File: src/rtl/alu_arbiter.sv
// -----------------------------------------------------------------------------
// alu_arbiter
//
// Purpose:
//   Shares one 64-bit ALU between two requesters. A round-robin arbiter grants
//   one request at a time through a valid/ready handshake. The grant latches
//   the operands, the opcode and the owner id. The ALU runs on those registered
//   values for one EXEC cycle. The result and zero flag are then registered
//   into the owner's response registers, and that owner's response valid is
//   pulsed for exactly one cycle.
//
// Ports:
//   clk                 in   1   single clock, rising edge
//   reset               in   1   synchronous, active-high
//   req0_valid          in   1   requester 0 has an operation pending
//   req0_ready          out  1   requester 0 granted this cycle
//   req0_a, req0_b      in  64   operands from requester 0
//   req0_op             in   4   ALUControl code from requester 0
//   req1_*                       same set for requester 1
//   resp0_valid         out  1   one-cycle pulse, result for requester 0
//   resp0_result        out 64   registered ALU result
//   resp0_zero          out  1   registered ALU zero flag
//   resp1_*                      same set for requester 1
//
// Also contains the combinational `alu` used internally.
// -----------------------------------------------------------------------------

// -----------------------------------------------------------------------------
// alu
//
// Purpose:
//   Purely combinational 64-bit ALU driven by a 4-bit ALUControl code.
//   Arithmetic wraps modulo 2^64 and there is no carry or overflow output.
//   An undefined code yields result 0, so zero reads 1.
//
// Ports:
//   a, b     in  64   operands
//   op       in   4   ALUControl code
//   result   out 64   operation result
//   zero     out  1   high iff result == 0
// -----------------------------------------------------------------------------
module alu (
  input  logic [63:0] a,
  input  logic [63:0] b,
  input  logic [3:0]  op,
  output logic [63:0] result,
  output logic        zero
);

  localparam logic [3:0] A_AND_B      = 4'b0000;
  localparam logic [3:0] A_OR_B       = 4'b0001;
  localparam logic [3:0] A_PLUS_B     = 4'b0010;
  localparam logic [3:0] A_MINUS_B    = 4'b0110;
  localparam logic [3:0] PASS_INPUT_B = 4'b0111;
  localparam logic [3:0] A_NOR_B      = 4'b1100;

  always_comb begin
    result = '0;
    case (op)
      A_AND_B:      result = a & b;
      A_OR_B:       result = a | b;
      A_PLUS_B:     result = a + b;
      A_MINUS_B:    result = a - b;
      PASS_INPUT_B: result = b;
      A_NOR_B:      result = ~(a | b);
      default:      result = '0;
    endcase
  end

  assign zero = (result == 64'd0);

endmodule

module alu_arbiter (
  input  logic        clk,
  input  logic        reset,

  input  logic        req0_valid,
  output logic        req0_ready,
  input  logic [63:0] req0_a,
  input  logic [63:0] req0_b,
  input  logic [3:0]  req0_op,

  input  logic        req1_valid,
  output logic        req1_ready,
  input  logic [63:0] req1_a,
  input  logic [63:0] req1_b,
  input  logic [3:0]  req1_op,

  output logic        resp0_valid,
  output logic [63:0] resp0_result,
  output logic        resp0_zero,

  output logic        resp1_valid,
  output logic [63:0] resp1_result,
  output logic        resp1_zero
);

  typedef enum logic [1:0] {
    ST_IDLE = 2'd0,
    ST_EXEC = 2'd1,
    ST_DONE = 2'd2
  } state_t;

  state_t      state_reg;
  state_t      state_next;

  // Requester id that won the most recent handshake. Its reset value is 1,
  // so requester 0 wins the first tie.
  logic        last_grant_reg;

  // Operands latched at the handshake edge. The requester may change its
  // inputs after the grant without disturbing the in-flight operation.
  logic [63:0] a_reg;
  logic [63:0] b_reg;
  logic [3:0]  op_reg;
  logic        owner_reg;

  logic [1:0]  valid_vec;
  logic [1:0]  ready_vec;
  logic        can_accept;
  logic        accept;
  logic        accept_id;

  logic [63:0] sel_a;
  logic [63:0] sel_b;
  logic [3:0]  sel_op;

  logic [63:0] alu_result;
  logic        alu_zero;

  // ---------------------------------------------------------------------------
  // Arbitration
  // ---------------------------------------------------------------------------
  assign valid_vec = {req1_valid, req0_valid};

  // Accepts happen in IDLE and DONE only. Reset masks the readies
  // combinationally, so no handshake can complete on the reset edge.
  assign can_accept = (state_reg != ST_EXEC) && !reset;

  // A requester wins if it is the only one valid, or if both are valid and it
  // was not the last one granted. The two terms are mutually exclusive, so at
  // most one ready can be high in any cycle.
  assign ready_vec[0] = can_accept && valid_vec[0] && (!valid_vec[1] ||  last_grant_reg);
  assign ready_vec[1] = can_accept && valid_vec[1] && (!valid_vec[0] || !last_grant_reg);

  assign req0_ready = ready_vec[0];
  assign req1_ready = ready_vec[1];

  assign accept    = |ready_vec;
  assign accept_id = ready_vec[1];

  assign sel_a  = accept_id ? req1_a  : req0_a;
  assign sel_b  = accept_id ? req1_b  : req0_b;
  assign sel_op = accept_id ? req1_op : req0_op;

  // ---------------------------------------------------------------------------
  // FSM
  // ---------------------------------------------------------------------------
  always_ff @(posedge clk) begin
    if (reset) begin
      state_reg <= ST_IDLE;
    end else begin
      state_reg <= state_next;
    end
  end

  always_comb begin
    state_next = state_reg;
    case (state_reg)
      ST_IDLE: begin
        if (accept) begin
          state_next = ST_EXEC;
        end
      end
      ST_EXEC: begin
        state_next = ST_DONE;
      end
      ST_DONE: begin
        // The response pulse is visible this cycle. A new accept overlaps it,
        // which gives one operation per two cycles under load.
        if (accept) begin
          state_next = ST_EXEC;
        end else begin
          state_next = ST_IDLE;
        end
      end
      default: begin
        state_next = ST_IDLE;
      end
    endcase
  end

  // ---------------------------------------------------------------------------
  // Operand latch and round-robin pointer
  // ---------------------------------------------------------------------------
  always_ff @(posedge clk) begin
    if (reset) begin
      last_grant_reg <= 1'b1;
      a_reg          <= '0;
      b_reg          <= '0;
      op_reg         <= '0;
      owner_reg      <= 1'b0;
    end else if (accept) begin
      last_grant_reg <= accept_id;
      a_reg          <= sel_a;
      b_reg          <= sel_b;
      op_reg         <= sel_op;
      owner_reg      <= accept_id;
    end
  end

  // ---------------------------------------------------------------------------
  // Shared ALU, evaluated on the latched operands during EXEC
  // ---------------------------------------------------------------------------
  alu u_alu (
    .a      (a_reg),
    .b      (b_reg),
    .op     (op_reg),
    .result (alu_result),
    .zero   (alu_zero)
  );

  // ---------------------------------------------------------------------------
  // Per-requester response registers
  //
  // Only the owner's registers load at the end of EXEC. The valid bit clears
  // on every other edge, so it is high for exactly the DONE cycle. Result and
  // zero hold their value until that requester's next completion. Reset takes
  // priority over the EXEC load, so an operation interrupted by reset never
  // produces a pulse.
  // ---------------------------------------------------------------------------
  for (genvar gi = 0; gi < 2; gi++) begin : g_resp
    localparam logic ID = 1'(gi);

    logic        resp_valid_reg;
    logic [63:0] resp_result_reg;
    logic        resp_zero_reg;

    always_ff @(posedge clk) begin
      if (reset) begin
        resp_valid_reg  <= 1'b0;
        resp_result_reg <= '0;
        resp_zero_reg   <= 1'b0;
      end else begin
        resp_valid_reg <= 1'b0;
        if ((state_reg == ST_EXEC) && (owner_reg == ID)) begin
          resp_valid_reg  <= 1'b1;
          resp_result_reg <= alu_result;
          resp_zero_reg   <= alu_zero;
        end
      end
    end
  end

  assign resp0_valid  = g_resp[0].resp_valid_reg;
  assign resp0_result = g_resp[0].resp_result_reg;
  assign resp0_zero   = g_resp[0].resp_zero_reg;

  assign resp1_valid  = g_resp[1].resp_valid_reg;
  assign resp1_result = g_resp[1].resp_result_reg;
  assign resp1_zero   = g_resp[1].resp_zero_reg;

endmodule
File: config.mk
export PLATFORM = asap7
export DESIGN_NAME = alu_arbiter
export DESIGN_NICKNAME = d
export VERILOG_FILES = /design/src/rtl/alu_arbiter.sv
export SDC_FILE = /design/constraint.sdc
export NUM_CORES = 1
export LEC_CHECK = 0
export BUFFER_PORTS_ARGS = -buffer_cell BUFx2_ASAP7_75t_R
export CAP_MARGIN = 20
export CORE_MARGIN = 1
export CORE_UTILIZATION = 40
export CORNER = TC
export DETAILED_ROUTE_END_ITERATION = 6
export PLACE_DENSITY_LB_ADDON = 0.15
export SYNTH_ARGS = -nofsm -noshare
export SYNTH_HDL_FRONTEND = slang
export SYNTH_HIERARCHICAL = 1
export SYNTH_MINIMUM_KEEP_SIZE = 0
export SYNTH_SLANG_ARGS = --single-unit
File: constraint.sdc
# times in ps, capacitances in fF
create_clock -name clk -period 930 [get_ports clk]
set_clock_uncertainty 20 [all_clocks]
set_input_delay 186 -clock clk [delete_from_list [all_inputs] [get_ports clk]]
set_output_delay 186 -clock clk [all_outputs]
set_load 0.5 [all_outputs]
==> results.py, run 1 <==
metrics = {
    "status": {
        "status": "finished with violations",
        "failed_checks": "slew limit",
    },
    "layout": {
        "insertedDiodeCount": 0,
        "area_growth_pct": 5.67,
        "layout_commonest_cell": "OA211x2",
        "layout_common_cells": "OA211x2 (452), BUFx2 (403), INVx1 (366), NAND2x1 (307), AO21x1 (276)",
        "instances_no_fill": 3861,
        "utilization": 0.424,
        "fillers": 5328,
        "multi_input_area_um2": 274,
        "fin_area_um2": 417,
        "nets": 3829,
        "drive_gt1_frac": 0.462,
        "seq_area_um2": 78.2,
    },
    "sta": {
        "tightest_slew_ps": 363,
        "fin_setup_tns_ps": 0,
        "timing.fmax_mhz": 1150,
        "drv_slew": 47,
        "fin_crit_ps": 873,
        "setup_viol": 0,
        "hold_slack_ps": 49.3,
        "setup_slack_ps": 56.7,
        "min_period_over_period": 0.939,
        "grt_setup_unrepaired": "no",
        "max_slew_margin": -0.136,
        "hold_viol": 0,
    },
    "floorplan": {
        "chipHeight_um": 33.4,
        "core-area_um2": 983,
        "dieArea_um2": 1120,
        "io_pins": 402,
        "fp.dieW_um": 33.4,
        "start_util": 0.402,
        "std_cell_rows": 116,
    },
    "drt": {
        "routedWlPerCell_um": 3.14,
        "m4_length_um": 1330,
        "ant_nets": 0,
        "first_iter_violations": 895,
        "drcViolationCount": 0,
        "wl_m2_um": 5670,
        "routed_wl_um": 12100,
        "drt_first_pass_iters": 6,
        "m3_length_um": 4860,
        "routed_via_density": 8.66,
        "vias": 33445,
    },
    "placement": {
        "dpl-instance-area_um2": 410,
        "io_buffers": 401,
        "hpwlAfterDp_um": 9170,
        "post-place-cells": 3832,
        "place_congestion": 0.612,
        "place_ws_ps": 73.3,
    },
    "logic_synthesis": {
        "yosysTopAreaCellShare": 0.198,
        "syn_nets": 3701,
        "synth-seq-area-share": 0.198,
        "synthCells": 3432,
        "syn_avg_cell_area_um2": 0.115,
        "async_flop_share": 0,
        "ys_ff_latch": 268,
        "synth_area_leaders": "DFFHQNx1 (20%), OA211x2 (13%), NAND2x1 (6.8%)",
        "ys_warn_count": 33,
        "synth_top_area_cell": "DFFHQNx1",
        "synth.cell_area_um2": 395,
        "yosysUniqueCellTypes": 56,
        "synth-main-ff-cell": "DFFHQNx1",
    },
    "cts": {
        "cts.path.max_buffers": 3,
        "clock_latency_ps": 92,
        "path_clk_slew_ps": 16,
        "postCtsHoldBufs": 0,
        "cts_inserted_buffers": 17,
        "cts_setup_buffers": 0,
        "cts_tree": "built",
        "cts_resized": 0,
        "clockRootBuffer": "BUFx8",
        "clkSinkCount": 268,
        "htree_levels": 1,
    },
    "global_routing": {
        "grt_pass1_vias": 27976,
        "grt_pass1_wl_um": 17300,
        "grt-ovfl-total": 0,
        "grt_max_degree": 146,
        "grt.total_usage": 0.123,
    },
    "setup_path": {
        "cpMostUsedCell": "AND5x1",
        "cp-start-kind": "flop",
        "path_cells": "INVx1, INVx2, OR4x1, BUFx10, OA211x2, OR4x1, AND2x2, AO221x1, AO21x1, AO221x1, NAND3x1, AND5x1, AND5x2, AND5x1, AND5x1, AND5x1, AND5x1, AND2x4, OA211x2",
        "cp.arrival_ps": 926,
        "cp.required_ps": 983,
        "rrSetupSlack_ps": 57,
        "worstReg2RegEnd": "resp0_zero",
        "cp_max_fo": 92,
        "end_kind": "flop",
        "path_class": "flop to flop",
        "critPathLaunch": "op_reg[1]",
        "crit_path_top_delay_cell": "OA211x2",
        "r2r_cells": 19,
        "crit_end": "resp0_zero",
        "reg2reg_from": "op_reg[1]",
        "critPathMaxStageDelay_ps": 67,
    },
    "pwr": {
        "powerDensity_nw_per_um2": 3050,
        "leakage_nw": 378,
        "vdd.ir_drop.worst_v": 0.00205,
        "power_mw": 1.27,
    },
    "run": {
        "maxCapViolCount": 0,
    },
    "hold_path": {
        "hold_class": "flop to flop",
    },
}
worst min-delay path by stage:
stage | cells past startpoint | slack, ps | endpoint | startpoint
2_1_floorplan | 1 | 46 | resp0_valid | owner_reg
3_3_place_gp | 1 | 48 | state_reg[1] | state_reg[1]
3_5_place_dp | 1 | 50 | state_reg[1] | state_reg[1]
4_1_cts | 1 | 50 | state_reg[1] | state_reg[1]
5_1_grt | 1 | 53 | resp0_valid | owner_reg
6_report | 1 | 49 | state_reg[1] | state_reg[1]
per-layer routing:
metal | global-route usage | up-vias | part of all wire
M7 | 0 | - | 0
M6 | 0 | 0 | 0.00016
M5 | 0.0182 | 2 | 0.022
M4 | 0.0340 | 234 | 0.11
M3 | 0.203 | 2210 | 0.40
M2 | 0.351 | 18482 | 0.47
M1 | - | 12517 | -
worst max-delay path, delay by kind of cell (launching register included):
kind,cells,cell delay (ps)
AO/OA/AOI/OAI,5,209
flip-flops,1,57
buffers and inverters,3,99
AND/OR/NAND/NOR,11,438
power breakdown:
group	total [mW]	switching (mW)	internal, mW
Clock	0.283	0.128	0.155
Combinational	0.586	0.317	0.269
Sequential	0.403	0.0233	0.380
Total	1.27	0.468	0.804
cells in the mapped netlist (all sizes together) (27+ instances only):
library cell,count
AO221,27
OR4,70
INV,373
OA21,188
XNOR2,88
OA211,452
DFFHQN,268
MAJ,104
OR3,79
AO22,88
NAND2,308
XOR2,56
NOR2,112
AO21,281
AND3,92
AND4,39
AND2,160
AOI211,32
BUF,327
OR2,57
NAND3,28
logic make-up (layout without fill, tap and decap cells):
| family | count (synthesis) | after routing | share of synthesized area |
|---|---|---|---|
| AOI/OAI and AO/OA | 1213 | 1213 | 0.360 |
| xor gates and xnor gates | 144 | 144 | 0.0587 |
| adders and majority gates | 105 | 105 | 0.0351 |
| buffers and inverters | 700 | 838 | 0.109 |
| DFF | 268 | 268 | 0.198 |
| and+or+nand+nor | 1002 | 1002 | 0.240 |
layout make-up:
| class | count | share of cell area |
|---|---|---|
| tap | 291 | 0.0203 |
| sequential | 268 | 0.187 |
| clock inverter | 3 | 0.00140 |
| timing repair buffer | 436 | 0.0790 |
| multi-input combinational | 2464 | 0.656 |
| inverter | 373 | 0.0395 |
| clock buffer | 26 | 0.0163 |
(Power assumes the default switching activity.)
==> run 2: changes to the inputs <==
--- a/config.mk
+++ b/config.mk
@@ -11,7 +11,9 @@
 export CORE_UTILIZATION = 40
 export CORNER = TC
 export DETAILED_ROUTE_END_ITERATION = 6
+export MAX_ROUTING_LAYER = M5
 export PLACE_DENSITY_LB_ADDON = 0.15
+export REMOVE_ABC_BUFFERS = 1
 export SYNTH_ARGS = -nofsm -noshare
 export SYNTH_HDL_FRONTEND = slang
 export SYNTH_HIERARCHICAL = 1
==> constraint.sdc (replaced) <==
# times in ps, capacitances in fF
create_clock -name clk -period 930 [get_ports clk]
set_clock_uncertainty 20 [all_clocks]
set_input_delay 93 -clock clk [delete_from_list [all_inputs] [get_ports clk]]
set_output_delay 93 -clock clk [all_outputs]
set_load 0.5 [all_outputs]
==> results.py, run 2 (synthesized netlist as in run 1, its figures left out) <==
metrics = {
    "status": {
        "status": "finished with violations",
        "failed_checks": "slew limit, setup timing",
    },
    "run": {
        "maxCapViolCount": 0,
    },
    "layout": {
        "seq_area_um2": 78.2,
        "instances_no_fill": 3866,
        "drive_gt1_frac": 0.463,
        "layout_common_cells": "OA211x2 (452), BUFx2 (403), INVx1 (366), NAND2x1 (307), AO21x1 (276)",
        "nets": 3834,
        "layout_commonest_cell": "OA211x2",
        "multi_input_area_um2": 274,
        "area_growth_pct": 5.67,
        "fillers": 5429,
        "insertedDiodeCount": 0,
    },
    "sta": {
        "max_slew_margin": -0.323,
        "setup_viol": 2,
        "grt_setup_unrepaired": "no",
        "min_period_over_period": 1.03,
        "timing.fmax_mhz": 1040,
        "fin_crit_ps": 961,
        "hold_slack_ps": 15.2,
        "hold_viol": 0,
        "drv_slew": 90,
        "tightest_slew_ps": 423,
        "setup_slack_ps": -30.9,
    },
    "placement": {
        "place_ws_ps": 77.7,
        "io_buffers": 401,
        "post-place-cells": 3837,
        "hpwlAfterDp_um": 8770,
        "place_congestion": 0.690,
    },
    "floorplan": {
        "start_util": 0.402,
        "std_cell_rows": 116,
        "fp.dieW_um": 33.4,
        "io_pins": 402,
        "core-area_um2": 983,
        "dieArea_um2": 1120,
        "chipHeight_um": 33.4,
    },
    "pwr": {
        "vdd.ir_drop.worst_v": 0.00151,
        "leakage_nw": 378,
        "power_mw": 1.26,
        "powerDensity_nw_per_um2": 3020,
    },
    "setup_path": {
        "reg2reg_from": "op_reg[1]",
        "cp-start-kind": "flop",
        "path_class": "flop to flop",
        "critPathLaunch": "op_reg[1]",
        "cp.arrival_ps": 1013,
        "end_kind": "flop",
        "cp_max_fo": 126,
        "cp.required_ps": 982,
    },
    "cts": {
        "clockRootBuffer": "BUFx8",
        "clkSinkCount": 268,
        "postCtsHoldBufs": 0,
        "cts_inserted_buffers": 17,
        "htree_levels": 1,
        "cts_setup_buffers": 0,
        "cts_tree": "built",
        "path_clk_slew_ps": 20,
        "cts_resized": 0,
        "cts.path.max_buffers": 3,
        "clock_latency_ps": 92,
    },
    "global_routing": {
        "grt_pass1_wl_um": 16700,
        "grt-ovfl-total": 0,
        "grt_max_degree": 127,
        "grt.total_usage": 0.152,
        "grt_pass1_vias": 28564,
    },
    "drt": {
        "vias": 32538,
        "routedWlPerCell_um": 2.97,
        "drcViolationCount": 0,
        "first_iter_violations": 961,
        "ant_nets": 0,
        "drt_first_pass_iters": 6,
        "routed_wl_um": 11500,
        "routed_via_density": 8.42,
    },
    "hold_path": {
        "hold_class": "input port to flop",
        "hold_start": "reset",
    },
}
-- run 2: changes by cell type in the layout (fill, tap and decap cells not counted), sizes merged --
cell / previous run / this run
CKINVDC: 1 / 0
BUF: 462 / 466
INV: 375 / 377
-- run 2: stage by stage --
step	TNS [ps]	instance area, um^2	util
2_1_floorplan	-65665	368	-
3_3_place_gp	0	410	0.417
3_5_place_dp	0	410	0.417
4_1_cts	0	417	0.424
5_1_grt	0	417	0.424
6_report	-61.6	417	0.424
-- run 2: layout make-up --
type | count | area share
inverter | 373 | 0.0395
timing repair buffer | 441 | 0.0799
clock inverter | 4 | 0.000769
multi-input combinational | 2464 | 0.656
sequential | 268 | 0.187
tap | 291 | 0.0203
clock buffer | 25 | 0.0160
-- run 2: worst paths after layout --
check / endpoint / slack [ps] / depth (start not counted)
max: resp1_zero / -31 / 19
min: last_grant_reg / 15 / 2
max reg2reg: resp1_zero / -31 / 19
min reg2reg: resp0_valid / 48 / 1
-- run 2: layer usage --
metal | vias up | track usage | wire length, um
M1 | 12526 | - | -
M2 | 17920 | 0.319 | 5240
M3 | 1844 | 0.201 | 4750
M4 | 248 | 0.0387 | 1210
M5 | 0 | 0.0167 | 259
M6 | 0 | - | 0
M7 | - | - | 0
-- run 2: power breakdown --
part           internal (mW)  total [mW]  switching (mW)
Sequential             0.380       0.402          0.0220
Combinational          0.268       0.580           0.312
Clock                  0.153       0.279           0.126
-- run 2: critical path, cell delays in order, from the launching register on --
cell and delay (ps):
DFFHQNx1 55, INVx1 40, INVx2 19, OR4x1 46
BUFx10 34, OA211x2 120, OR4x1 58, XOR2x2 41
AND2x2 25, AO221x1 38, AO21x1 34, AO32x1 36
AOI211x1 29, XNOR2x2 44, AOI211x1 15, AND5x1 46
AND5x1 44, AND5x1 44, AND2x4 21, OA211x2 25
==> run 3: changes to the inputs <==
--- a/config.mk
+++ b/config.mk
@@ -7,13 +7,14 @@
 export LEC_CHECK = 0
 export BUFFER_PORTS_ARGS = -buffer_cell BUFx2_ASAP7_75t_R
 export CAP_MARGIN = 20
-export CORE_MARGIN = 1
+export CORE_MARGIN = 2.5
 export CORE_UTILIZATION = 40
 export CORNER = TC
 export DETAILED_ROUTE_END_ITERATION = 6
 export MAX_ROUTING_LAYER = M5
 export PLACE_DENSITY_LB_ADDON = 0.15
 export REMOVE_ABC_BUFFERS = 1
+export SKIP_CTS_REPAIR_TIMING = 1
 export SYNTH_ARGS = -nofsm -noshare
 export SYNTH_HDL_FRONTEND = slang
 export SYNTH_HIERARCHICAL = 1
==> results.py, run 3 (synthesized netlist as in run 1, its figures left out) <==
metrics = {
    "setup_path": {
        "end_kind": "flop",
        "path_class": "flop to flop",
        "crit_buf_inv": 1,
        "path_cells": "INVx1, OR5x1, OR4x1, NAND3x2, AND3x1, OR2x2, AND2x2, AND4x1, AO221x1, OR3x1, AND5x1, AND5x2, AND5x1, AND5x1, AND5x1, AND5x1, AND2x4, OA211x2",
        "cp.required_ps": 986,
        "cp.arrival_ps": 923,
        "cpLargestDelayFamily": "simple AND/OR/NAND/NOR gates",
        "cp_max_fo": 11,
        "cpMostUsedCell": "AND5x1",
        "crit_path_top_delay_cell": "OR4x1",
        "critPathMaxStageDelay_ps": 96,
        "cp-start-kind": "flop",
        "rrSetupSlack_ps": 63,
    },
    "sta": {
        "hold_slack_ps": 16.6,
        "fin_crit_ps": 867,
        "max_slew_margin": 0.0793,
        "tightest_slew_ps": 295,
        "setup_viol": 0,
        "min_period_over_period": 0.933,
        "hold_viol": 0,
        "timing.fmax_mhz": 1150,
        "drv_slew": 0,
        "fin_setup_tns_ps": 0,
        "grt_setup_unrepaired": "no",
    },
    "floorplan": {
        "core-area_um2": 972,
        "dieArea_um2": 1330,
        "io_pins": 402,
        "fp.dieW_um": 36.4,
        "chipHeight_um": 36.4,
        "start_util": 0.406,
        "std_cell_rows": 115,
    },
    "placement": {
        "hpwlAfterDp_um": 9410,
        "dpl-instance-area_um2": 411,
        "io_buffers": 401,
        "place_congestion": 0.674,
    },
    "layout": {
        "drive_gt1_frac": 0.464,
        "layout_common_cells": "OA211x2 (452), BUFx2 (402), INVx1 (366), NAND2x1 (307), AO21x1 (276)",
        "fillers": 5483,
        "area_growth_pct": 5.86,
        "insertedDiodeCount": 0,
        "nets": 3838,
        "layout_commonest_cell": "OA211x2",
        "fin_area_um2": 418,
    },
    "drt": {
        "routedWlPerCell_um": 3.15,
        "drcViolationCount": 0,
        "first_iter_violations": 910,
        "drt_first_pass_iters": 4,
        "routed_via_density": 8.45,
        "routed_wl_um": 12200,
        "ant_nets": 0,
        "vias": 32679,
    },
    "global_routing": {
        "grt.total_usage": 0.135,
        "globalRoutem4Util": 0.0451,
        "grt_pass1_vias": 27800,
        "grt_max_degree": 107,
        "gr-max-usage-layer": "M2",
        "use_m2": 0.268,
        "grt_use_m3": 0.172,
        "grt-ovfl-total": 0,
        "grt_pass1_wl_um": 17300,
    },
    "pwr": {
        "leakage_nw": 380,
        "p_int_mw": 0.796,
        "netSwitchingFraction": 0.370,
        "powerDensity_nw_per_um2": 3030,
        "p_sw_mw": 0.468,
        "clock_power_share": 0.221,
        "seqPwrFrac": 0.317,
        "vdd.ir_drop.worst_v": 0.00162,
        "p_comb_frac": 0.462,
    },
    "cts": {
        "clock_latency_ps": 92,
        "path_clk_slew_ps": 18,
        "cts.path.max_buffers": 3,
        "cts_inserted_buffers": 17,
        "cts_tree": "built",
        "clockRootBuffer": "BUFx8",
        "clkSinkCount": 268,
        "htree_levels": 1,
    },
    "hold_path": {
        "hold_class": "input port to flop",
    },
    "run": {
        "maxCapViolCount": 0,
    },
    "status": {
        "status": "completed",
    },
}
run 3: cell types whose count changed in the layout (fill, tap and decap cells not counted), sizes merged:
cell / change
BUF: +1
INV: +2
CKINVDC: +1
run 3: final cells by class:
type                            instances  area (um^2)  share of cell area
Clock buffer                           22         6.28              0.0150
Clock inverter                          7        0.846             0.00202
Multi-Input combinational cell       2464          274               0.655
Inverter                              373         16.5              0.0394
Timing Repair Buffer                  445         34.0              0.0814
Sequential cell                       268         78.2               0.187
Tap cell                              288         8.40              0.0201
run 3: worst register-to-register path, stage delays in order (launching register included):
cell and delay (ps):
DFFHQNx1 57, INVx1 32, OR5x1 89, OR4x1 98, NAND3x2 48, AND3x1 32
OR2x2 27, AND2x2 26, AND4x1 30, AO221x1 57, OR3x1 35, AND5x1 43
AND5x2 42, AND5x1 44, AND5x1 42, AND5x1 43, AND5x1 43, AND2x4 20
OA211x2 25
run 3: power by group through the flow:
stage          Combinational, mW  Clock [mW]  Sequential (mW)
2_1_floorplan              0.517           0            0.410
3_3_place_gp               0.579           0            0.412
3_5_place_dp               0.579           0            0.413
4_1_cts                    0.580       0.284            0.402
5_1_grt                    0.609       0.294            0.402
6_report                   0.584       0.279            0.401
run 3: path summary, 6_finish.rpt:
check / cells past startpoint / end / start
max: 18 / resp0_zero / b_reg[1]
min: 2 / last_grant_reg / reset
max reg2reg: 18 / resp0_zero / b_reg[1]
min reg2reg: 1 / resp0_valid / owner_reg
run 3: layer usage:
layer  part of all wire  wire, um
M7                    0         0
M3                 0.40      4850
M6                    0         0
M4                 0.12      1450
M2                 0.44      5400
M5                0.040       484
run 3: per-stage QoR:
step	util	setup WS, ps	cells	power [mW]
2_1_floorplan	-	-373	3105	0.927
3_3_place_gp	0.422	63.0	3838	0.991
3_5_place_dp	0.422	61.7	3838	0.992
4_1_cts	0.430	61.5	3867	1.27
5_1_grt	0.430	40.2	3867	1.31
6_report	0.430	62.8	3867	1.26
